==> config.mk <==
export PLATFORM = asap7
export DESIGN_NAME = cmp_zelg_serial
export DESIGN_NICKNAME = d
export VERILOG_FILES = /design/src/rtl/cmp_zelg_pkg.sv /design/src/rtl/cmp_zelg_digit.sv /design/src/rtl/cmp_zelg_serial.sv
export SDC_FILE = /design/constraint.sdc
export NUM_CORES = 1
export LEC_CHECK = 0
export ABC_AREA = 1
export BUFFER_PORTS_ARGS = -buffer_cell BUFx2_ASAP7_75t_R
export CAP_MARGIN = 20
export CORE_MARGIN = 3
export CORE_UTILIZATION = 50
export CORNER = TC
export DETAILED_ROUTE_END_ITERATION = 6
export GPL_ROUTABILITY_DRIVEN = 0
export GPL_TIMING_DRIVEN = 0
export PLACE_DENSITY = 0.74
export SETUP_SLACK_MARGIN = 5.0
export SYNTH_ARGS = -nofsm -noshare
export SYNTH_HDL_FRONTEND = slang
export SYNTH_SLANG_ARGS = --single-unit
==> constraint.sdc <==
# times in ps, capacitances in fF
create_clock -name i_clk -period 210 [get_ports i_clk]
set_input_delay 31.5 -clock i_clk [delete_from_list [all_inputs] [get_ports i_clk]]
set_output_delay 31.5 -clock i_clk [all_outputs]
set_load 2 [all_outputs]
==> src/rtl/cmp_zelg_pkg.sv <==
// Shared definitions for the serial ZELG comparator: state encoding,
// digit-count helper and flag bit positions.
package cmp_zelg_pkg;

  typedef enum logic [1:0] {
    IDLE = 2'd0,
    SCAN = 2'd1,
    DONE = 2'd2
  } state_t;

  localparam int unsigned FLAG_Z = 0;
  localparam int unsigned FLAG_E = 1;
  localparam int unsigned FLAG_L = 2;
  localparam int unsigned FLAG_G = 3;
  localparam int unsigned FLAG_W = 4;

  // Number of digits needed to cover a width (ceil division).
  function automatic int unsigned num_digits(input int unsigned width, input int unsigned digit);
    return (width + digit - 1) / digit;
  endfunction

endpackage

==> src/rtl/cmp_zelg_digit.sv <==
// Combinational unsigned compare of one digit.
module cmp_zelg_digit #(
  parameter int unsigned p_DIGIT = 1
) (
  input  logic [p_DIGIT-1:0] a,
  input  logic [p_DIGIT-1:0] b,
  output logic               eq_c,
  output logic               lt_c
);

  assign eq_c = (a == b);
  assign lt_c = (a < b);

endmodule

==> src/rtl/cmp_zelg_serial.sv <==
// Multi-cycle ZELG comparator: scans operands MSB-first one digit per cycle
// and stops at the first differing digit.
module cmp_zelg_serial
  import cmp_zelg_pkg::*;
#(
  parameter int unsigned p_WIDTH     = 16,
  parameter int unsigned p_DIGIT     = 1,
  parameter int unsigned p_SIGNED_EN = 1
) (
  input  logic               i_clk,
  input  logic               i_reset,
  input  logic               i_start,
  input  logic               i_signed,
  input  logic [p_WIDTH-1:0] i_a,
  input  logic [p_WIDTH-1:0] i_b,
  output logic               o_busy,
  output logic               o_done,
  output logic               o_z,
  output logic               o_e,
  output logic               o_l,
  output logic               o_g
);

  localparam int unsigned N   = num_digits(p_WIDTH, p_DIGIT);
  localparam int unsigned EXT = N * p_DIGIT;
  localparam int unsigned IW  = (N > 1) ? $clog2(N) : 1;

  state_t              state;
  logic [EXT-1:0]      a_sh;
  logic [EXT-1:0]      b_sh;
  logic [IW-1:0]       idx;
  logic                z_lat;
  logic [FLAG_W-1:0]   flags;
  logic                busy;
  logic                done;

  logic                sgn_c;
  logic [p_WIDTH-1:0]  a_mod_c;
  logic [p_WIDTH-1:0]  b_mod_c;
  logic                dig_eq_c;
  logic                dig_lt_c;
  logic                last_c;

  // Offset-binary: flipping the sign bit makes an unsigned compare signed.
  always_comb begin
    sgn_c   = (p_SIGNED_EN != 0) && i_signed;
    a_mod_c = i_a;
    b_mod_c = i_b;
    a_mod_c[p_WIDTH-1] = i_a[p_WIDTH-1] ^ sgn_c;
    b_mod_c[p_WIDTH-1] = i_b[p_WIDTH-1] ^ sgn_c;
  end

  cmp_zelg_digit #(.p_DIGIT(p_DIGIT)) u_digit (
    .a    (a_sh[EXT-1 -: p_DIGIT]),
    .b    (b_sh[EXT-1 -: p_DIGIT]),
    .eq_c (dig_eq_c),
    .lt_c (dig_lt_c)
  );

  assign last_c = !dig_eq_c || (idx == '0);

  always_ff @(posedge i_clk) begin
    if (i_reset) begin
      state <= IDLE;
      a_sh  <= '0;
      b_sh  <= '0;
      idx   <= '0;
      z_lat <= 1'b0;
      flags <= '0;
      busy  <= 1'b0;
      done  <= 1'b0;
    end else begin
      case (state)
        IDLE: begin
          if (i_start) begin
            a_sh  <= EXT'(a_mod_c);
            b_sh  <= EXT'(b_mod_c);
            z_lat <= (i_a == '0);
            idx   <= IW'(N - 1);
            busy  <= 1'b1;
            state <= SCAN;
          end
        end
        SCAN: begin
          if (last_c) begin
            // Flags land together with the done pulse.
            flags[FLAG_Z] <= z_lat;
            flags[FLAG_E] <= dig_eq_c;
            flags[FLAG_L] <= !dig_eq_c && dig_lt_c;
            flags[FLAG_G] <= !dig_eq_c && !dig_lt_c;
            done          <= 1'b1;
            state         <= DONE;
          end else begin
            a_sh <= a_sh << p_DIGIT;
            b_sh <= b_sh << p_DIGIT;
            idx  <= idx - IW'(1);
          end
        end
        DONE: begin
          done  <= 1'b0;
          busy  <= 1'b0;
          state <= IDLE;
        end
        default: state <= IDLE;
      endcase
    end
  end

  assign o_busy = busy;
  assign o_done = done;
  assign o_z    = flags[FLAG_Z];
  assign o_e    = flags[FLAG_E];
  assign o_l    = flags[FLAG_L];
  assign o_g    = flags[FLAG_G];

endmodule

==> out/metrics.yaml, run 1 <==
power:
  power_uw: 949
  leakage_uw: 0.0483
  peakVddDrop_mv: 4.84
  p_per_area_nw_per_um2: 17600
sta:
  fin_ws_ps: -37.0
  whs_ps: 4.36
  setup_viol: 41
  maxSlewHeadroom_pct: 78.0
  worstMarginPinSlew_ps: 70.4
  fin_skew_ps: 6.37
  fmax_ghz: 4.05
  hold_viol_final: 0
  maxSlewViolCount: 0
  rsz0062_at_grt: "true"
  fin_crit_sh_pct: 118
  tns_ps: -1248
  fin_crit_ps: 247
synth:
  synth.top_cells.by_count: "70 x NAND2x1, 65 x OAI21x1, 45 x DFFHQNx1, 45 x INVx1, 44 x AOI21x1"
  async_flop_share_pct: 0
  yosys_warnings: 1
  netlist_instances: 336
  netlist_top_cells_area: "DFFHQNx1 32%, OAI21x1 18%, NAND2x1 15%, AOI21x1 12%, INVx1 4.7%"
  syn_area_um2: 41.6
  yosys.cell_types.count: 26
  ys_seq_elements: 45
  synth.most_common_cell: "NAND2x1"
  synth_nets: 372
  synth_top_cell_by_area: "DFFHQNx1"
  ys.flop_type: "DFFHQNx1"
  netlist.area_leader.share_pct: 31.5
  syn_area_per_cell_um2: 0.124
  yosysSeqAreaShare_pct: 31.5
setup_path:
  crit_family: "buffers and inverters"
  slowest_delay_ps: 70
  path_max_fanout: 6
  cp_data_arrival_time_ps: 288
  critical_path_depth: 9
  r2r_cells: 9
  critPathBufInv: 5
  worst-r2r-setup-slack_ps: -37
  r2r-end: "a_sh[14]"
  rr_startpoint: "state[0]"
  crit_path_top_delay_cell: "DFFHQNx1"
  crit_path_end_kind: "flip-flop"
  cp-startpoint: "state[0]"
  cp-endpoint: "a_sh[14]"
  path_cells: "BUFx3 > NAND3x2 > INVx6 > AOI21x1 > BUFx6f > BUFx6f > BUFx12f > NAND2x1 > AOI21x1"
  setup.worst_path.class: "flip-flop to flip-flop"
  required_ps: 251
  cp-start-kind: "flip-flop"
grt:
  use_m3_pct: 8.40
  grt_use_total_pct: 4.62
  grt_pass1_vias: 2850
  overflow: 0
  use_m2_pct: 9.89
  grt.busiest_layer: "M2"
  m4_usage_pct: 2.09
  grt_pass1_wl_um: 1380
  grt_start_max_net_pins: 14
floorplanning:
  die-area_um2: 229
  die_w_um: 15.1
  num_rows: 32
  ios: 42
  core-area_um2: 78.4
  start_util_pct: 53.1
  die_height_um: 15.1
clocking:
  clk_latency_ps: 58
  cts_buffer_depth: 2
  path_clk_slew_ps: 44
  cts_sinks: 45
  cts_tree: "built"
  root_buffer: "BUFx2"
  cts-buffers-inserted: 5
  cts_htree_levels: 2
layout:
  drive_above_1_share_pct: 35.5
  stdcell_count: 487
  final_area_um2: 54.0
  fill_cells: 399
  area.growth.synth_to_final_pct: 29.8
  insertedDiodeCount: 0
  fin_nets: 458
outcome:
  failed_checks: "setup timing"
  outcome: "finished with violations"
detailed_routing:
  first_iter_violations: 38
  drt_drc_violations_left: 0
  num_vias: 2952
  wl_um: 869
  via_per_inst: 6.06
  wl_per_cell_um: 1.78
  first_pass_iters: 3
  ant_nets: 0
placed_design:
  hpwl_um: 596
  place_area_um2: 46.7
  dp_cells: 440
  portBuffers: 40
min_path:
  min_path_type: "input port to flip-flop"
job:
  maxCapViolations: 0
## layout by cell type (no fill, tap or decap), types with 2 or more instances in the layout
cell / count
NOR2x1: 12
AND2x2: 2
AOI21x1: 44
INVx1: 45
AO21x1: 3
OAI21x1: 65
AND3x1: 2
OR3x1: 3
DFFHQNx1: 45
BUFx4f: 4
BUFx3: 16
BUFx2: 56
BUFx6f: 22
NOR2x2: 5
NAND2x1: 52
NAND2x2: 24
XNOR2x2: 2
BUFx12f: 9
## how the worst min path moves through the flow
stage / cells after the start / start / to
2_1_floorplan: 2 / i_b[0] / b_sh[0]
3_3_place_gp: 1 / flags[1] / flags[1]
3_5_place_dp: 1 / flags[1] / flags[1]
4_1_cts: 3 / i_start / o_busy
5_1_grt: 3 / i_start / o_busy
6_report: 3 / i_start / o_busy
## layout make-up
class                      instances  area (um2)  share of cell area, %
inverter                          48        2.22                   4.10
timing repair buffer              80        7.99                   14.8
clock buffer                       8       0.802                   1.48
multi-input combinational        221        25.0                   46.3
buffer                            21        3.03                   5.61
sequential                        45        13.1                   24.3
tap                               64        1.87                   3.45
## sequential cells by signal (all words and copies together), names as in the netlist
name and cells:
z_lat 1, flags 4, o_done 1, b_sh 16, a_sh 16, o_busy 1, state 2, idx 4
## tightest hold or removal path: cells and delay by family
family                 cells  cell delay, ps
AOI/OAI and AO/OA          1              20
buffers and inverters      1              19
and+or+nand+nor            1              14
## per-layer routing
metal / part of all wire, % / up-vias / wire length [um]
M1: - / 1230 / -
M2: 37 / 1560 / 320
M3: 47 / 129 / 405
M4: 9.9 / 33 / 86
M5: 6.6 / 0 / 57
M6: 0 / 0 / 0
M7: 0 / - / 0
## cells by family after synthesis
kind of cell    after synthesis  synth area share, %
simple gates                105                 24.5
flops                        45                 31.5
buf+inv                      70                 11.4
compound gates              113                 31.4
xor+xnor                      3                 1.16
## power breakdown
part / internal [uW] / switching [uW] / leakage [uW]
clock network: 61.4 / 85.0 / 0.000921
registers: 306 / 24.2 / 0.0101
logic: 218 / 255 / 0.0373
## stage by stage
step                      utilization (%)  setup WS (ps)
after floorplan                         -          -23.8
after global placement               59.6          -36.6
after detailed placement             59.6          -38.6
after CTS                            65.4          -32.1
after global routing                 68.9          -45.0
final                                68.9          -37.0
## timing repair
action	in CTS	in global routing
hold buffers	3	0
gates cloned	5	5
gates resized for setup	34	30
pin swaps	5	5
setup endpoints to repair	41	43
endpoints found under the hold margin	3	0
setup buffers	17	11
Note: power is estimated with default switching activity, not from simulation.
==> run 2: changes to the inputs <==
Settings changed: CORE_UTILIZATION 50 to 45, PLACE_DENSITY 0.74 to 0.68.
==> out/metrics.yaml, run 2 (synthesis results as in run 1) <==
outcome:
  outcome: "finished with violations"
  failed_checks: "setup timing"
detailed_routing:
  highest-signal-layer: "M5"
  first_iter_violations: 18  # -53%
  first_pass_iters: 4  # +1
  num_vias: 2764  # -6.4%
  wl_m2_um: 323  # +0.94%
  drt_drc_violations_left: 0  # unchanged
  wl_per_cell_um: 1.68  # -5.8%
  ant_nets: 0  # unchanged
  via_per_inst: 5.77  # -4.8%
  m4_wirelength_um: 67  # -22%
  wl_um: 805  # -7.4%
  route.m3.wl_um: 363  # -10%
grt:
  grt_pass1_vias: 2751  # -3.5%
  grt_use_total_pct: 4.06  # -0.56 points
  grt_start_max_net_pins: 13  # -1
  grt_pass1_wl_um: 1290  # -6.5%
  overflow: 0  # unchanged
sta:
  fin_skew_ps: 5.00  # -1.37 ps
  tns_ps: -749  # +499 ps
  maxSlewViolCount: 0  # unchanged
  worstMarginPinSlew_ps: 70.8  # +0.409 ps
  hold_viol_final: 0  # unchanged
  setup_viol: 42  # +2.4%
  fin_ws_ps: -22.2  # +14.8 ps
  fmax_ghz: 4.31  # +6.4%
  maxSlewHeadroom_pct: 77.9  # -0.13 points
  rsz0062_at_grt: "true"
  fin_crit_ps: 232  # -14.8 ps
  fin_crit_sh_pct: 111  # -7.0 points
power:
  power_uw: 858  # -9.6%
  leakage_uw: 0.0438  # -9.4%
  peakVddDrop_mv: 4.31  # -11%
  internal_power_uw: 524  # -11%
  p_comb_share_pct: 48.0  # -1.8 points
  p_clk_share_pct: 13.7  # -1.7 points
  seq_power_share_pct: 38.4  # +3.7 points
  switching_share_pct: 39.0  # +0.62 points
  p_per_area_nw_per_um2: 16800  # -4.4%
  switchingPower_uw: 335  # -8.1%
floorplanning:
  core-area_um2: 87.7  # +12%
  ios: 42  # unchanged
  die-area_um2: 244  # +6.6%
  num_rows: 34  # +6.3%
  die_height_um: 15.6  # +3.3%
  die_w_um: 15.6  # +3.3%
  start_util_pct: 47.4  # -5.7 points
layout:
  multi_input_area_um2: 24.1  # -3.7%
  fill_cells: 477  # +20%
  final_area_um2: 51.1  # -5.4%
  insertedDiodeCount: 0  # unchanged
  fin_nets: 447  # -2.4%
  final-seq-area_um2: 13.1  # +0.11%
  largestRegisters: "a_sh (16), b_sh (16)"
  final_cell_mix: "67 x NAND2x1, 65 x OAI21x1, 56 x BUFx2"
  layout_commonest_cell: "NAND2x1"
  area.growth.synth_to_final_pct: 22.8
  drive_above_1_share_pct: 29.9  # -5.5 points
min_path:
  min_path_type: "input port to flip-flop"
  hold_path_depth: 5  # +2
placed_design:
  hpwl_um: 602  # +0.99%
  portBuffers: 40  # unchanged
  place_area_um2: 46.9  # +0.25%
setup_path:
  slowest_delay_ps: 67  # -2 ps
  path_cells: "BUFx3 > NAND3x2 > INVx6 > AOI21x1 > BUFx6f > BUFx12f > NAND2x1 > AOI21x1"
  path_max_fanout: 10  # +4
  crit_path_end_kind: "flip-flop"
  crit_path_top_delay_cell: "DFFHQNx1"
  crit_family: "buffers and inverters"
  required_ps: 250  # about the same
  r2r_cells: 8  # -1
  cp_data_arrival_time_ps: 272  # -16 ps
  cp-start-kind: "flip-flop"
  setup.worst_path.class: "flip-flop to flip-flop"
  path_common_cell: "AOI21x1"
  critical_path_depth: 8  # -1
  critPathBufInv: 4  # -1
clocking:
  cts-buffers-inserted: 5  # unchanged
  path_clk_slew_ps: 40  # -4 ps
  cts_htree_levels: 2  # unchanged
  root_buffer: "BUFx2"
  cts_sinks: 45  # unchanged
  clk_latency_ps: 55  # -2 ps
  cts_tree: "built"
  cts_buffer_depth: 2  # unchanged
job:
  maxCapViolations: 0  # unchanged
[run 2: changes by cell type in the layout (fill, tap and decap cells not counted), sizes merged]
| cell | delta |
|---|---|
| BUF | -12 |
[run 2: area by class of cell]
| type | count | share of cell area [%] |
|---|---|---|
| Multi-Input combinational cell | 221 | 47.1 |
| Clock buffer | 7 | 1.08 |
| Timing Repair Buffer | 68 | 11.5 |
| Tap cell | 68 | 3.88 |
| Inverter | 48 | 4.34 |
| Buffer | 22 | 6.42 |
| Sequential cell | 45 | 25.7 |
[run 2: power groups by stage]
stage                     registers [uW]  logic [uW]  clock network [uW]
after floorplan                      342         298                   0
after global placement               344         342                   0
after detailed placement             344         344                   0
after CTS                            330         403                 119
after global routing                 332         432                 127
final                                329         412                 117
[run 2: path summary, 6_finish.rpt]
| check | slack [ps] | to | from |
|---|---|---|---|
| max | -22 | a_sh[14] | state[0] |
| min | 6 | b_sh[5] | i_b[5] |
| max reg2reg | -22 | a_sh[14] | state[0] |
| min reg2reg | 51 | flags[1] | flags[1] |
[run 2: metrics by stage]
step,worst slack (ps),std cells,hold WS [ps],utilization (%)
floorplan,-23.8,336,41.4,-
global placement,-37.4,444,53.0,53.4
detailed placement,-38.0,444,53.1,53.4
CTS,-21.9,476,4.99,57.6
global route,-29.3,479,3.83,58.2
finish,-22.2,479,6.49,58.2
[run 2: routing by layer]
| metal | vias up | GRT usage [%] |
|---|---|---|
| M1 | 1206 | - |
| M7 | - | 0 |
| M4 | 30 | 1.92 |
| M2 | 1438 | 8.40 |
| M3 | 90 | 7.60 |
| M5 | 0 | 1.96 |
| M6 | 0 | 0 |
[run 2: tightest hold or removal path, cell delays in order]
cell and delay [ps]:
BUFx2 15, NAND2x1 12, OAI21x1 8, OAI21x1 7
AOI21x1 8
[run 2: repair_timing]
item                                    4_1_cts  5_1_grt
gates resized for setup                      15        7
endpoints found under the setup margin       41       42
hold buffers                                  3        0
pin swaps                                     7        7
setup buffers                                21        1
gates cloned                                  1        2
hold endpoints to repair                      3        0
==> run 3: changes to the inputs <==
--- a/config.mk
+++ b/config.mk
@@ -15,5 +15,5 @@
 export GPL_ROUTABILITY_DRIVEN = 0
 export GPL_TIMING_DRIVEN = 0
-export PLACE_DENSITY = 0.68
+export PLACE_DENSITY = 0.65
 export SETUP_SLACK_MARGIN = 5.0
 export SYNTH_ARGS = -nofsm -noshare
==> constraint.sdc (replaced) <==
# times in ps, capacitances in fF
create_clock -name i_clk -period 260 [get_ports i_clk]
set_input_delay 52 -clock i_clk [delete_from_list [all_inputs] [get_ports i_clk]]
set_output_delay 52 -clock i_clk [all_outputs]
set_load 2 [all_outputs]
==> out/metrics.yaml, run 3 (synthesis results as in run 1) <==
outcome:
  outcome: "complete, no violations"
sta:
  tns_ps: 0  # +749 ps
  rsz0062_at_grt: "true"
  maxSlewHeadroom_pct: 77.5  # -0.36 points
  fin_crit_ps: 252  # +19.7 ps
  worstMarginPinSlew_ps: 72.0  # +1.15 ps
  fin_skew_ps: 6.35  # +1.36 ps
  fin_crit_sh_pct: 96.9  # -14 points
  hold_viol_final: 0  # unchanged
  fmax_ghz: 3.97  # -7.8%
  setup_viol: 0  # -100%
  maxSlewViolCount: 0  # unchanged
detailed_routing:
  wl_per_cell_um: 1.70  # +1.3%
  ant_nets: 0  # unchanged
  drt_drc_violations_left: 0  # unchanged
  wl_m2_um: 310  # -4.0%
  wl_um: 788  # -2.1%
  route.m3.wl_um: 348  # -4.1%
  first_pass_iters: 4  # unchanged
  num_vias: 2736  # -1.0%
  via_per_inst: 5.91  # +2.4%
  m4_wirelength_um: 71  # +6.0%
  first_iter_violations: 31  # +13
job:
  maxCapViolations: 0  # unchanged
min_path:
  min_path_type: "input port to flip-flop"
  whs_endpoint: "b_sh[0]"
  hold_path_depth: 3  # -2
  min_from: "i_b[0]"
setup_path:
  required_ps: 299  # +49 ps
  cp-startpoint: "state[0]"
  rr_startpoint: "state[0]"
  path_max_fanout: 10  # unchanged
  r2r_cells: 7  # -1
  cp_data_arrival_time_ps: 291  # +19 ps
  r2r-end: "idx[1]"
  cp-start-kind: "flip-flop"
  worst-r2r-setup-slack_ps: 8  # +30 ps
  crit_path_end_kind: "flip-flop"
  setup.worst_path.class: "flip-flop to flip-flop"
clocking:
  cts_sinks: 45  # unchanged
  cts-buffers-inserted: 5  # unchanged
  cts_htree_levels: 2  # unchanged
  path_clk_slew_ps: 42  # +2 ps
  root_buffer: "BUFx2"
  cts_hold_buf: 0  # -3
  clk_latency_ps: 56  # about the same
  cts_buffer_depth: 2  # unchanged
  cts_tree: "built"
layout:
  final_cell_mix: "70 x NAND2x1, 65 x OAI21x1, 53 x BUFx2"
  insertedDiodeCount: 0  # unchanged
  fin_nets: 430  # -3.8%
  final_area_um2: 48.5  # -5.1%
  utilization_pct: 55.3  # -3.0 points
  largestRegisters: "a_sh (16), b_sh (16)"
  drive_above_1_share_pct: 25.8  # -4.1 points
  fill_cells: 510  # +6.9%
  area.growth.synth_to_final_pct: 16.5
  layout_commonest_cell: "NAND2x1"
  stdcell_count: 463  # -3.3%
floorplanning:
  ios: 42  # unchanged
  die-area_um2: 244  # unchanged
  die_height_um: 15.6  # unchanged
  start_util_pct: 47.4  # unchanged
  die_w_um: 15.6  # unchanged
  core-area_um2: 87.7  # unchanged
  num_rows: 34  # unchanged
grt:
  grt_use_total_pct: 3.90  # -0.16 points
  overflow: 0  # unchanged
  grt_pass1_vias: 2592  # -5.8%
  grt_pass1_wl_um: 1260  # -2.7%
  grt_start_max_net_pins: 14  # +1
power:
  peakVddDrop_mv: 3.95  # -8.3%
  p_per_area_nw_per_um2: 13900  # -17%
  power_uw: 674  # -21%
  leakage_uw: 0.0389  # -11%
placed_design:
  portBuffers: 40  # unchanged
  dp_cells: 444  # unchanged
  hpwl_um: 611  # +1.5%
  place_area_um2: 46.5  # -0.72%
[run 3: cell count changes in the layout (fill, tap and decap cells not counted)]
cell and change:
BUFx10 +1, BUFx12f -4, BUFx2 -3, BUFx3 -3, BUFx4f -1, BUFx6f -6
NAND2x1 +3, NAND2x2 -3, NOR2x1 +2, NOR2x2 -2
[run 3: worst max-delay path by stage]
stage                     to  slack, ps  cells after the start
floorplan           a_sh[15]         25                      8
global placement     b_sh[3]          8                      6
CTS                  a_sh[1]          5                      8
detailed placement   b_sh[3]          8                      6
global route        a_sh[12]        0.6                      7
finish                idx[1]          8                      7
[run 3: power breakdown]
group / internal, uW / total (uW) / switching [uW] / leakage [uW]
Sequential: 247 / 268 / 20.9 / 0.0101
Combinational: 115 / 289 / 173 / 0.0279
Clock: 49.6 / 117 / 67.3 / 0.000921
Total: 412 / 674 / 262 / 0.0389
[run 3: repair_timing]
| item | 4_1_cts | 5_1_grt |
|---|---|---|
| resized for setup | 5 | 2 |
| pin swaps | 0 | 2 |
| setup buffers | 0 | 11 |
| endpoints found under the setup margin | 27 | 32 |
[run 3: metrics by stage]
stage | setup slack [ps] | hold WS (ps)
6_report | 8.10 | 14.2
5_1_grt | 0.633 | 9.53
4_1_cts | 5.43 | 12.3
3_5_place_dp | 7.61 | 53.5
3_3_place_gp | 8.40 | 53.2
2_1_floorplan | 24.7 | 51.4
[run 3: layout make-up]
class                           instances  area, um2  share of cell area [%]
Buffer                                 22       2.65                    5.47
Clock buffer                            8      0.802                    1.65
Inverter                               48       2.22                    4.57
Multi-Input combinational cell        221       23.8                    49.0
Sequential cell                        45       13.1                    27.1
Tap cell                               68       1.98                    4.09
Timing Repair Buffer                   51       3.94                    8.12
[run 3: per-layer routing]
metal	GRT usage (%)	share of wire, %	up-vias
M1	-	-	1173
M2	8.30	39	1442
M3	6.74	44	90
M4	2.17	9.0	31
M5	2.04	7.4	0
M6	0	0	0
M7	0	0	-
[run 3: worst max-delay path: stages (launching register included)]
cell	delay, ps
DFFHQNx1	77
INVx2	21
NAND2x2	17
BUFx6f	22
NOR3x2	25
BUFx3	40
OAI21x1	16
AOI21x1	13
